<file path="src/rtl/tohost_pkg.sv">
// tohost_pkg: shared FSM state encoding and the pass code for the tohost monitor
package tohost_pkg;
    typedef enum logic [1:0] {
        RUN   = 2'd0,
        DRAIN = 2'd1,
        DONE  = 2'd2
    } state_t;
    localparam logic [31:0] PASS_CODE = 32'h1;
endpackage

</file>
<file path="src/rtl/tohost_fifo.sv">
// tohost_fifo: first-word-fall-through message FIFO with occupancy count
module tohost_fifo #(
    parameter int DEPTH = 4,
    parameter int WIDTH = 32
) (
    input  logic                     clk,
    input  logic                     reset,
    input  logic                     push,
    input  logic                     pop,
    input  logic [WIDTH-1:0]         din,
    output logic [WIDTH-1:0]         dout,
    output logic                     full,
    output logic                     empty,
    output logic [$clog2(DEPTH):0]   count
);
    localparam int AW = $clog2(DEPTH);
    localparam int CW = AW + 1;
    logic [WIDTH-1:0] mem_q [DEPTH];
    logic [AW-1:0]    wr_ptr_q, wr_ptr_d, rd_ptr_q, rd_ptr_d;
    logic [CW-1:0]    cnt_q, cnt_d;
    logic             do_push, do_pop;
    // Pointer and count updates; pointers wrap naturally because DEPTH is a power of two
    always_comb begin
        full     = cnt_q == CW'(DEPTH);
        empty    = cnt_q == '0;
        do_push  = push && !full;
        do_pop   = pop && !empty;
        wr_ptr_d = do_push ? wr_ptr_q + AW'(1) : wr_ptr_q;
        rd_ptr_d = do_pop ? rd_ptr_q + AW'(1) : rd_ptr_q;
        cnt_d    = cnt_q + CW'(do_push) - CW'(do_pop);
        dout     = mem_q[rd_ptr_q];
        count    = cnt_q;
    end
    // Storage and pointer registers; reset empties the queue at once
    always_ff @(posedge clk or posedge reset) begin
        if (reset) begin
            wr_ptr_q <= '0;
            rd_ptr_q <= '0;
            cnt_q    <= '0;
            for (int i = 0; i < DEPTH; i++) mem_q[i] <= '0;
        end else begin
            wr_ptr_q <= wr_ptr_d;
            rd_ptr_q <= rd_ptr_d;
            cnt_q    <= cnt_d;
            if (do_push) mem_q[wr_ptr_q] <= din;
        end
    end
endmodule

</file>
<file path="src/rtl/tohost_monitor.sv">
// tohost_monitor: queues tohost writes for the host and reports test termination status
module tohost_monitor
    import tohost_pkg::*;
#(
    parameter int DEPTH = 4,
    parameter int CNT_W = 16
) (
    input  logic             clk,
    input  logic             reset,
    input  logic             csrw_valid,
    input  logic [31:0]      csrw_data,
    output logic             stall_req,
    output logic             host_valid,
    output logic [31:0]      host_data,
    input  logic             host_ready,
    output logic             done,
    output logic             pass,
    output logic [30:0]      fail_test,
    output logic [CNT_W-1:0] write_count
);
    state_t                  state_q, state_d;
    logic [31:0]             term_q, term_d;
    logic [CNT_W-1:0]        wc_q, wc_d;
    logic                    push, pop, full, empty;
    logic [$clog2(DEPTH):0]  fifo_count;

    tohost_fifo #(.DEPTH(DEPTH), .WIDTH(32)) u_fifo (
        .clk   (clk),
        .reset (reset),
        .push  (push),
        .pop   (pop),
        .din   (csrw_data),
        .dout  (host_data),
        .full  (full),
        .empty (empty),
        .count (fifo_count)
    );

    // Handshakes: writes are only taken in RUN with room; full blocks push even when popping
    always_comb begin
        push       = csrw_valid && state_q == RUN && !full;
        pop        = host_ready && !empty;
        stall_req  = full;
        host_valid = !empty;
        term_d     = (push && csrw_data[0]) ? csrw_data : term_q;
        wc_d       = (push && wc_q != '1) ? wc_q + CNT_W'(1) : wc_q;
    end

    // Next state: terminal write starts the drain, an empty queue in drain finishes
    always_comb begin
        state_d = state_q;
        unique case (state_q)
            RUN:     state_d = (push && csrw_data[0]) ? DRAIN : RUN;
            DRAIN:   state_d = (fifo_count == '0) ? DONE : DRAIN;
            DONE:    state_d = DONE;
            default: state_d = RUN;
        endcase
    end

    // Status outputs derive only from registered state and the captured terminal value
    always_comb begin
        done        = state_q == DONE;
        pass        = state_q == DONE && term_q == PASS_CODE;
        fail_test   = (state_q == DONE && term_q != PASS_CODE) ? term_q[31:1] : '0;
        write_count = wc_q;
    end

    // State, terminal capture and saturating write counter
    always_ff @(posedge clk or posedge reset) begin
        if (reset) begin
            state_q <= RUN;
            term_q  <= '0;
            wc_q    <= '0;
        end else begin
            state_q <= state_d;
            term_q  <= term_d;
            wc_q    <= wc_d;
        end
    end
endmodule
</file>
<file path="config.mk">
export PLATFORM = asap7
export DESIGN_NAME = tohost_monitor
export DESIGN_NICKNAME = d
export VERILOG_FILES = /design/src/rtl/tohost_pkg.sv /design/src/rtl/tohost_fifo.sv /design/src/rtl/tohost_monitor.sv
export SDC_FILE = /design/constraint.sdc
export NUM_CORES = 1
export LEC_CHECK = 0
export BUFFER_PORTS_ARGS = -buffer_cell BUFx2_ASAP7_75t_R
export CORE_MARGIN = 1
export CORE_UTILIZATION = 40
export CORNER = BC
export CTS_BUF_LIST = BUFx4_ASAP7_75t_R
export DETAILED_ROUTE_END_ITERATION = 12
export GPL_TIMING_DRIVEN = 1
export SKIP_LAST_GASP = 1
export SLEW_MARGIN = 20
export SYNTH_ARGS = -nofsm -noshare
export SYNTH_HDL_FRONTEND = slang
export SYNTH_HIERARCHICAL = 1
export SYNTH_MINIMUM_KEEP_SIZE = 0
export SYNTH_SLANG_ARGS = --single-unit
</file>
<file path="constraint.sdc">
# times in ps, capacitances in fF
create_clock -name clk -period 584 [get_ports clk]
set_input_delay 87.6 -clock clk [delete_from_list [all_inputs] [get_ports clk]]
set_output_delay 87.6 -clock clk [all_outputs]
set_load 1 [all_outputs]
</file>
==> impl_results.md, run 1 <==
* Status: finished, final reports clean
* Initial DRT Pass Iterations at 4
* Io pins at 119
* Worst reg2reg endpoint: u_fifo/mem_q[125]
* DRC Markers at 0
* Rel. slew slack at 24.34%
* P per Cell Area at 16130 nW/µm²
* Fin nets at 1293
* Yosys reg bits at 185
* Die area at 436.8 µm²
* Commonest non-fill, non-tap cells in the layout: NAND2x1 (203), OA21x2 (192), DFFASRHQNx1 (185), TIEHIx1 (185), INVx1 (127)
* Max Cap Violations at 0
* Detail-routed net length per standard cell at 2.198 µm
* Clk buf depth at 2
* Syn Area/Cell at 0.1435 µm²
* Cell Area, Synth at 142.9 µm²
* Min cycle time layout at 449.6 ps
* HP Class: flip-flop to flip-flop
* Count of input and output buffers at 118
* Final Worst Setup Slack at 134.4 ps
* YS warnings at 33
* Critical Path AT at 362 ps
* CP required at 496 ps
* Skew final at 4.775 ps
* WL final at 3.092 mm
* Reg clk slew, reported paths at 23 ps
* Share of cells above drive strength 1 at 33.33%
* Max-slew violation count at 0
* Pre-CTS WS at 196.8 ps
* FMAX at 2224 MHz
* Resize count post-CTS at 0
* Total CTS buffers at 17
* Reg-to-reg startpoint: u_fifo/count[1]
* Hold-fix buffers, CTS at 0
* Fill count at 1900
* Slew @ Worst Pin at 242.1 ps
* Cell variety after synth at 34
* Core box area at 351.1 µm²
* First-pass GRT wire length at 4.750 mm
* Number of setup buffers added after CTS at 0
* HPWL after detailed placement at 2.021 mm
* Area delta synth->final at 14.01%
* Die Wd at 20.90 µm
* Crit share post-route at 76.99%
* Synth Instances at 996
* Largest net degree at the start of global routing at 69
* CTS tree: done
* Hold EP: term_q[0]
* Crit Path Class: flip-flop to output port
* Leakage at 78.91 nW
* Ant. Diodes at 0
* Hold Startpoint: term_q[0]
* CTS Root Buffer Type: BUFx4
* Hold_ws at 37.69 ps
* VDD IR max at 4323 µV
* GRT Overall Usage at 8.614%
* Clock sinks at 185
* Die height at 20.90 µm
* # rows at 69
* Crit path max fanout at 33
* Reg-to-reg setup timing slack at 179 ps
* Drt initial violations at 273
* Register area share after synthesis at 49.08%
* Vias in the first global route at 8717
* Reg2Reg Depth at 9
* Overall power at 2.628 mW
* Initial core utilization at 40.70%
* Via/cell ratio at 6.911
* GRT Residual Overflow at 0
* RSZ-0062 raised after global routing: no
* Final Hold Viols at 0
* Type of element capturing the critical path: output port
* Leading cell type in the layout, fill and taps excluded: NAND2x1
* Final Wtd Congestion at 0.5419
* Via count at 9724
* H-tree levels at 4
* Startpoint Class: flip-flop
* Post-layout util at 46.40%
* Antenna-violating nets left at 0
* Setup TNS at 0 ps
* Hold Path Stages at 1
* Clock network latency to the later pin of the worst-skew pair at 60 ps
* Final Setup Violations at 0
critical path, stage by stage (launching register included):
cell and delay [ps]:
DFFASRHQNx1 111, INVx1 124, AO21x1 41, BUFx2 15
final cells by class:
| class | count | area, µm² | share of cell area (%) |
|---|---|---|---|
| Clock buffer | 17 | 1.735 | 1.065 |
| Clock inverter | 15 | 3.062 | 1.879 |
| Inverter | 130 | 5.759 | 3.535 |
| Multi-Input combinational cell | 610 | 60.26 | 36.99 |
| Sequential cell | 185 | 70.13 | 43.05 |
| Tap cell | 138 | 4.024 | 2.470 |
| Tie cell | 185 | 8.092 | 4.967 |
| Timing Repair Buffer | 127 | 9.856 | 6.050 |
cells by family (layout without fill, tap and decap cells):
family                   count (synthesis)  count (layout)  synth area share, %
buffers and inverters                  199             289                8.703
flip-flops                             185             185                49.08
other                                    2             185              0.06122
XOR/XNOR                                22              22                2.561
AO/OA/AOI/OAI                          301             301                21.47
adder cells (fa/ha/maj)                  1               1               0.1428
AND/OR/NAND/NOR                        286             286                17.99
synth_stat cells:
master         n  area share (%)
BUFx6f        11             1.1
AO211x2        2            0.33
AND4x1         6            0.43
OAI21x1        2            0.16
XNOR2x1        9             1.1
NOR3x2         1            0.20
INVx1        128             3.9
OR3x2          1           0.071
NAND2x2        1            0.10
FAx1           1            0.14
AND2x2         5            0.31
AO21x1        64             3.9
OA21x2       192              14
OR4x1          6            0.43
DFFASRHQNx1  185              49
AND3x1        34             2.1
BUFx4f         2            0.16
BUFx12f        3            0.55
AOI21x1        1           0.082
AO32x1         1           0.082
BUFx3         15            0.92
OA211x2       39             3.2
INVx2          1           0.041
XOR2x2         2            0.22
NAND2x1      203              12
BUFx2         38             1.9
OR4x2          1           0.082
OR3x1         10            0.61
NOR2x1         6            0.37
OR2x2          5            0.31
OR5x1          7            0.57
TIEHIx1        2           0.061
XNOR2x2       11             1.2
INVx3          1           0.051
routing by layer:
layer	global-route usage, %	wire length [µm]	vias to the layer above
M1	-	-	3552
M3	16.10	1455	499
M6	0	0	0
M2	22.04	1317	5603
M5	1.915	63	0
M4	2.358	255	70
M7	0	0	-
power by group:
part           internal (mW)  switching (mW)  leakage (nW)
Sequential             0.816           0.198          22.8
Clock                 0.0925           0.198          2.57
Combinational          0.740           0.583          53.5
Total                   1.65           0.979          78.9
metrics by stage:
stage / cells / area (µm²)
after floorplan: 1179 / 150.9
after detailed placement: 1375 / 158.1
after global routing: 1407 / 162.9
final: 1407 / 162.9
after global placement: 1373 / 157.5
after CTS: 1407 / 162.9
flip-flops by register name (all words and copies together), names as in the netlist:
register,flops
state_q,2
term_q,32
u_fifo/count,3
u_fifo/mem_q,128
u_fifo/rd_ptr_q,2
u_fifo/wr_ptr_q,2
write_count,16
how the worst max path moves through the flow:
stage                       startpoint         endpoint  cells after the start
floorplan                        reset  u_fifo/count[0]                      1
detailed placement  u_fifo/rd_ptr_q[1]    host_data[11]                      3
finish              u_fifo/rd_ptr_q[1]    host_data[11]                      3
CTS                 u_fifo/rd_ptr_q[1]    host_data[11]                      3
global route        u_fifo/rd_ptr_q[1]    host_data[11]                      3
global placement    u_fifo/rd_ptr_q[1]    host_data[30]                      3
Note: power is estimated with default switching activity, not from simulation.
==> run 2: changes to the inputs <==
clock period = 430 ps   (was 584 ps; I/O delays follow)
==> run 2 against run 1 <==
Flip-flop and latch count stayed put. Non-clock buffer count is 5 higher. Clock skew rose by 0.28 ps. Clock power grew 24%. Combinational power up 34%. Final area fell by 0.79%. Power up 34%. Count of clock-buffer cells in the layout increased by 3. Register-to-register slack worse by 100 ps. Die area is the same. Utilization shrank 0.37 points. Via count decreased by 1.4%.
==> impl_results.md, run 2 (synthesis results as in run 1) <==
* Via/cell ratio at 6.788
* GRT Overall Usage at 8.274%
* CP top delay family: simple AND/OR/NAND/NOR gates
* Multi-input gate area at 60.26 µm²
* DR WL M4 at 212 µm
* Number of flip-flops in the largest register at 128
* Reg-to-reg setup timing slack at 77 ps
* Power share of the sequential group at 39.4%
* Reg-to-reg startpoint: u_fifo/count[1]
* CTS tree: done
* Crit Path Class: flip-flop to output port
* Detail-routed net length per standard cell at 2.110 µm
* Clk buf depth at 2
* Area delta synth->final at 13.11%
* P per Cell Area at 21770 nW/µm²
* Leakage at 79.32 nW
* Crit share post-route at 86.48%
* Reg2Reg Depth at 9
* Top Usage Layer GRT: M2
* Max-slew violation count at 0
* GRT Residual Overflow at 0
* M3 Wirelength at 1.430 mm
* Vias in the first global route at 8566
* FF+latch area at 70.13 µm²
* Core box area at 351.1 µm²
* Final Setup Violations at 0
* Crit path max fanout at 32
* Die height at 20.90 µm
* Skew final at 5.056 ps
* VDD IR max at 5332 µV
* First-pass GRT wire length at 4.595 mm
* Fin nets at 1298
* Fill count at 1847
* CP cell instances: NAND2x1 > OR5x1 > OR4x1 > AND3x1 > BUFx2
* Pint at 2.234 mW
* Drt initial violations at 203
* Hold-fix buffers, CTS at 0
* RSZ-0062 raised after global routing: no
* Status: finished, final reports clean
* Setup TNS at 0 ps
* Global Route M2 Usage at 20.84%
* Stages on worst setup path at 5
* Final Wtd Congestion at 0.5341
* Initial core utilization at 40.70%
* Sw Ratio at 36.49%
* Overall power at 3.518 mW
* Number of setup buffers added after CTS at 0
* Total CTS buffers at 17
* Slew @ Worst Pin at 233.0 ps
* Ant. Diodes at 0
* Resize count post-CTS at 0
* DRC Markers at 0
* Final Hold Viols at 0
* Via count at 9585
* Leading cell type in the layout, fill and taps excluded: NAND2x1
* CP required at 366 ps
* Crit path from: term_q[1]
* M2 WL at 1.275 mm
* Die area at 436.8 µm²
* Max stage delay on crit path at 92 ps
* GR Layer Usage M3 at 15.89%
* Reg clk slew, reported paths at 23 ps
* Critical Path AT at 307 ps
* Commonest non-fill, non-tap cells in the layout: NAND2x1 (203), OA21x2 (192), DFFASRHQNx1 (185), TIEHIx1 (185), INVx1 (127)
* HP Class: input port to flip-flop
* Switching Power at 1.284 mW
* HPWL after detailed placement at 1.974 mm
* Io pins at 119
* Startpoint Class: flip-flop
* Type of element capturing the critical path: output port
* Antenna-violating nets left at 0
* # rows at 69
* Largest Register: u_fifo/mem_q
* WL final at 2.980 mm
* Rel. slew slack at 27.19%
* Share of cells above drive strength 1 at 33.59%
* Worst reg2reg endpoint: u_fifo/mem_q[39]
* Count of input and output buffers at 118
* FMAX at 2689 MHz
* CTS Root Buffer Type: BUFx4
* H-tree levels at 4
* Die Wd at 20.90 µm
* CP Buf/Inv Count at 1
* Largest net degree at the start of global routing at 99
* Critical Path End: fail_test[23]
* Critical-path top delay cell: OR4x1
* Clock share of power at 10.2%
* Clock network latency to the later pin of the worst-skew pair at 58 ps
* Combinational Power Share at 50.3%
* Clock sinks at 185
* Min cycle time layout at 371.9 ps
* M4 Use GR at 2.304%
* Initial DRT Pass Iterations at 3
* Max Cap Violations at 0
[run 2: power groups by stage]
stage,registers [mW],clock network [mW],logic [mW]
after floorplan,1.36,0,1.56
after global placement,1.41,0,1.77
after detailed placement,1.41,0,1.78
after CTS,1.39,0.366,1.78
after global routing,1.41,0.382,1.86
final,1.39,0.360,1.77
[run 2: worst min path at each step]
stage | start | end | slack (ps) | depth (start not counted)
CTS | csrw_data[29] | term_q[29] | 20 | 2
finish | csrw_data[6] | u_fifo/mem_q[38] | 24 | 2
floorplan | term_q[0] | term_q[0] | 35 | 1
detailed placement | term_q[0] | term_q[0] | 37 | 1
global route | csrw_data[15] | u_fifo/mem_q[111] | 19 | 2
global placement | term_q[0] | term_q[0] | 37 | 1
[run 2: layout make-up]
| class | count | share of cell area, % |
|---|---|---|
| tie | 185 | 5.006 |
| timing repair buffer | 132 | 6.296 |
| clock inverter | 12 | 0.7126 |
| clock buffer | 20 | 1.263 |
| inverter | 130 | 3.563 |
| sequential | 185 | 43.39 |
| multi-input combinational | 610 | 37.28 |
| tap | 138 | 2.490 |
[run 2: through the flow]
step                      setup WS (ps)  cells  hold slack, ps  util, %  instance area, µm²
final                             58.13   1412           23.70    46.04               161.6
after global routing              49.29   1412           18.57    46.04               161.6
after CTS                         58.58   1412           19.58    46.04               161.6
after detailed placement          92.17   1380           37.18    45.13               158.4
after global placement            93.16   1380           37.05    45.13               158.4
after floorplan                   113.8   1179           35.21        -               150.9
[run 2: layer usage]
| metal | up-vias | part of all wire (%) |
|---|---|---|
| M7 | - | 0 |
| M6 | 0 | 0 |
| M5 | 0 | 2.0 |
| M4 | 70 | 7.1 |
| M3 | 455 | 48 |
| M2 | 5499 | 43 |
| M1 | 3561 | - |
==> run 3: changes to the inputs <==
CORE_ASPECT_RATIO = 0.9   (was unset)
clock period = 440 ps   (was 430 ps; I/O delays follow)
==> run 3 against run 2 <==
Worst hold slack improved by 0.51 ps. Critical path depth did not move. Via count rose by 2.7%. Critical endpoint is now fail_test[0]. Highest routed layer unchanged.
==> impl_results.md, run 3 (synthesis results as in run 1) <==
* M3 Wirelength at 1.407 mm
* Final Hold Viols at 0
* Area delta synth->final at 12.81%
* Critical Path AT at 308 ps
* GRT Overall Usage at 8.622%
* Share of cells above drive strength 1 at 33.59%
* Type of element capturing the critical path: output port
* Clock network latency to the later pin of the worst-skew pair at 58 ps
* Reg clk slew, reported paths at 24 ps
* Hold Startpoint: csrw_data[8]
* M2 WL at 1.301 mm
* Crit path max fanout at 32
* WL final at 3.088 mm
* Initial core utilization at 40.35%
* Count of input and output buffers at 118
* Core box area at 354.1 µm²
* Crit share post-route at 85.04%
* Die area at 436.9 µm²
* Worst reg2reg endpoint: u_fifo/mem_q[1]
* Fill count at 1839
* Vias in the first global route at 8653
* P per Cell Area at 21320 nW/µm²
* FF+latch area at 70.13 µm²
* RSZ-0062 raised after global routing: no
* Slew @ Worst Pin at 227.8 ps
* Detail-routed net length per standard cell at 2.196 µm
* Startpoint Class: flip-flop
* Reg-to-reg setup timing slack at 80 ps
* CTS Root Buffer Type: BUFx4
* HPWL after detailed placement at 1.993 mm
* Die Wd at 21.92 µm
* Setup TNS at 0 ps
* Crit Path Class: flip-flop to output port
* DR WL M4 at 292 µm
* Post-layout util at 45.52%
* Largest net degree at the start of global routing at 97
* Clk buf depth at 2
* Commonest non-fill, non-tap cells in the layout: NAND2x1 (203), OA21x2 (192), DFFASRHQNx1 (185), TIEHIx1 (185), INVx1 (127)
* Hold_ws at 24.21 ps
* Largest Register: u_fifo/mem_q
* Hold Path Stages at 2
* Leading cell type in the layout, fill and taps excluded: NAND2x1
* DRC Markers at 0
* Resize count post-CTS at 0
* Final Wtd Congestion at 0.5476
* Number of setup buffers added after CTS at 0
* Multi-input gate area at 60.26 µm²
* Ant. Diodes at 0
* VDD IR max at 7063 µV
* Rel. slew slack at 28.80%
* Drt initial violations at 220
* Die height at 19.93 µm
* Max Cap Violations at 0
* Via count at 9841
* Hold-fix buffers, CTS at 0
* Total CTS buffers at 17
* Io pins at 119
* Reg2Reg Depth at 9
* Clock sinks at 185
* FMAX at 2673 MHz
* Max-slew violation count at 0
* GRT Residual Overflow at 0
* Number of flip-flops in the largest register at 128
* Skew final at 3.822 ps
* Fin nets at 1298
* First-pass GRT wire length at 4.745 mm
* CTS tree: done
* Initial DRT Pass Iterations at 4
* Antenna-violating nets left at 0
* Reg-to-reg startpoint: u_fifo/count[1]
* Leakage at 79.29 nW
* # rows at 66
* Final Setup Violations at 0
* H-tree levels at 4
* Via/cell ratio at 6.999
* Status: finished, final reports clean
* CP required at 374 ps
* Hold EP: u_fifo/mem_q[104]
* Min cycle time layout at 374.2 ps
* HP Class: input port to flip-flop
## run 3: changes by cell type in the layout (fill, tap and decap cells not counted)
| cell | change |
|---|---|
| BUFx3 | -1 |
| INVx4 | +2 |
| BUFx6f | +1 |
| INVx3 | -1 |
| CKINVDCx5p33 | -1 |
| BUFx4 | -2 |
| INVx2 | +2 |
## run 3: area by class of cell
type                            count  area share, %
Clock buffer                       18          1.140
Tie cell                          185          5.019
Multi-Input combinational cell    610          37.38
Timing Repair Buffer              132          6.349
Tap cell                          132          2.388
Clock inverter                     14         0.6512
Sequential cell                   185          43.50
Inverter                          130          3.572
## run 3: worst max-delay path: stages, from the launching register on
cell,delay (ps)
DFFASRHQNx1,52
NAND2x1,9
OR5x1,38
OR4x1,92
AND3x1,35
BUFx2,15
## run 3: worst max path at each step
stage                     slack (ps)  cells after the start            start           endpoint
final                             66                      5       term_q[29]       fail_test[0]
after global placement           103                      9  u_fifo/count[1]  u_fifo/mem_q[105]
after CTS                         65                      5        term_q[5]       fail_test[0]
after global routing              55                      5        term_q[2]       fail_test[0]
after detailed placement          99                      9  u_fifo/count[1]  u_fifo/mem_q[105]
after floorplan                  122                      1            reset    u_fifo/count[0]
## run 3: stage by stage
stage	cells	power (mW)	setup slack [ps]	area [µm²]
final	1406	3.437	65.84	161.2
after CTS	1406	3.451	65.23	161.2
after global routing	1406	3.568	54.87	161.2
after floorplan	1179	2.847	122.3	150.9
after global placement	1374	3.106	102.8	158.3
after detailed placement	1374	3.117	98.78	158.3
## run 3: report_power, final
| part | leakage (nW) | internal [mW] | switching, mW | total [mW] |
|---|---|---|---|---|
| logic | 54.4 | 0.972 | 0.788 | 1.76 |
| clock network | 2.09 | 0.114 | 0.229 | 0.343 |
| registers | 22.8 | 1.08 | 0.250 | 1.33 |
## run 3: metal layers
metal	part of all wire (%)	vias to the layer above	GRT usage [%]
M4	9.5	89	2.567
M7	0	-	0
M1	-	3562	-
M6	0	0	0
M3	46	593	16.34
M2	42	5597	21.36
M5	2.8	0	2.128
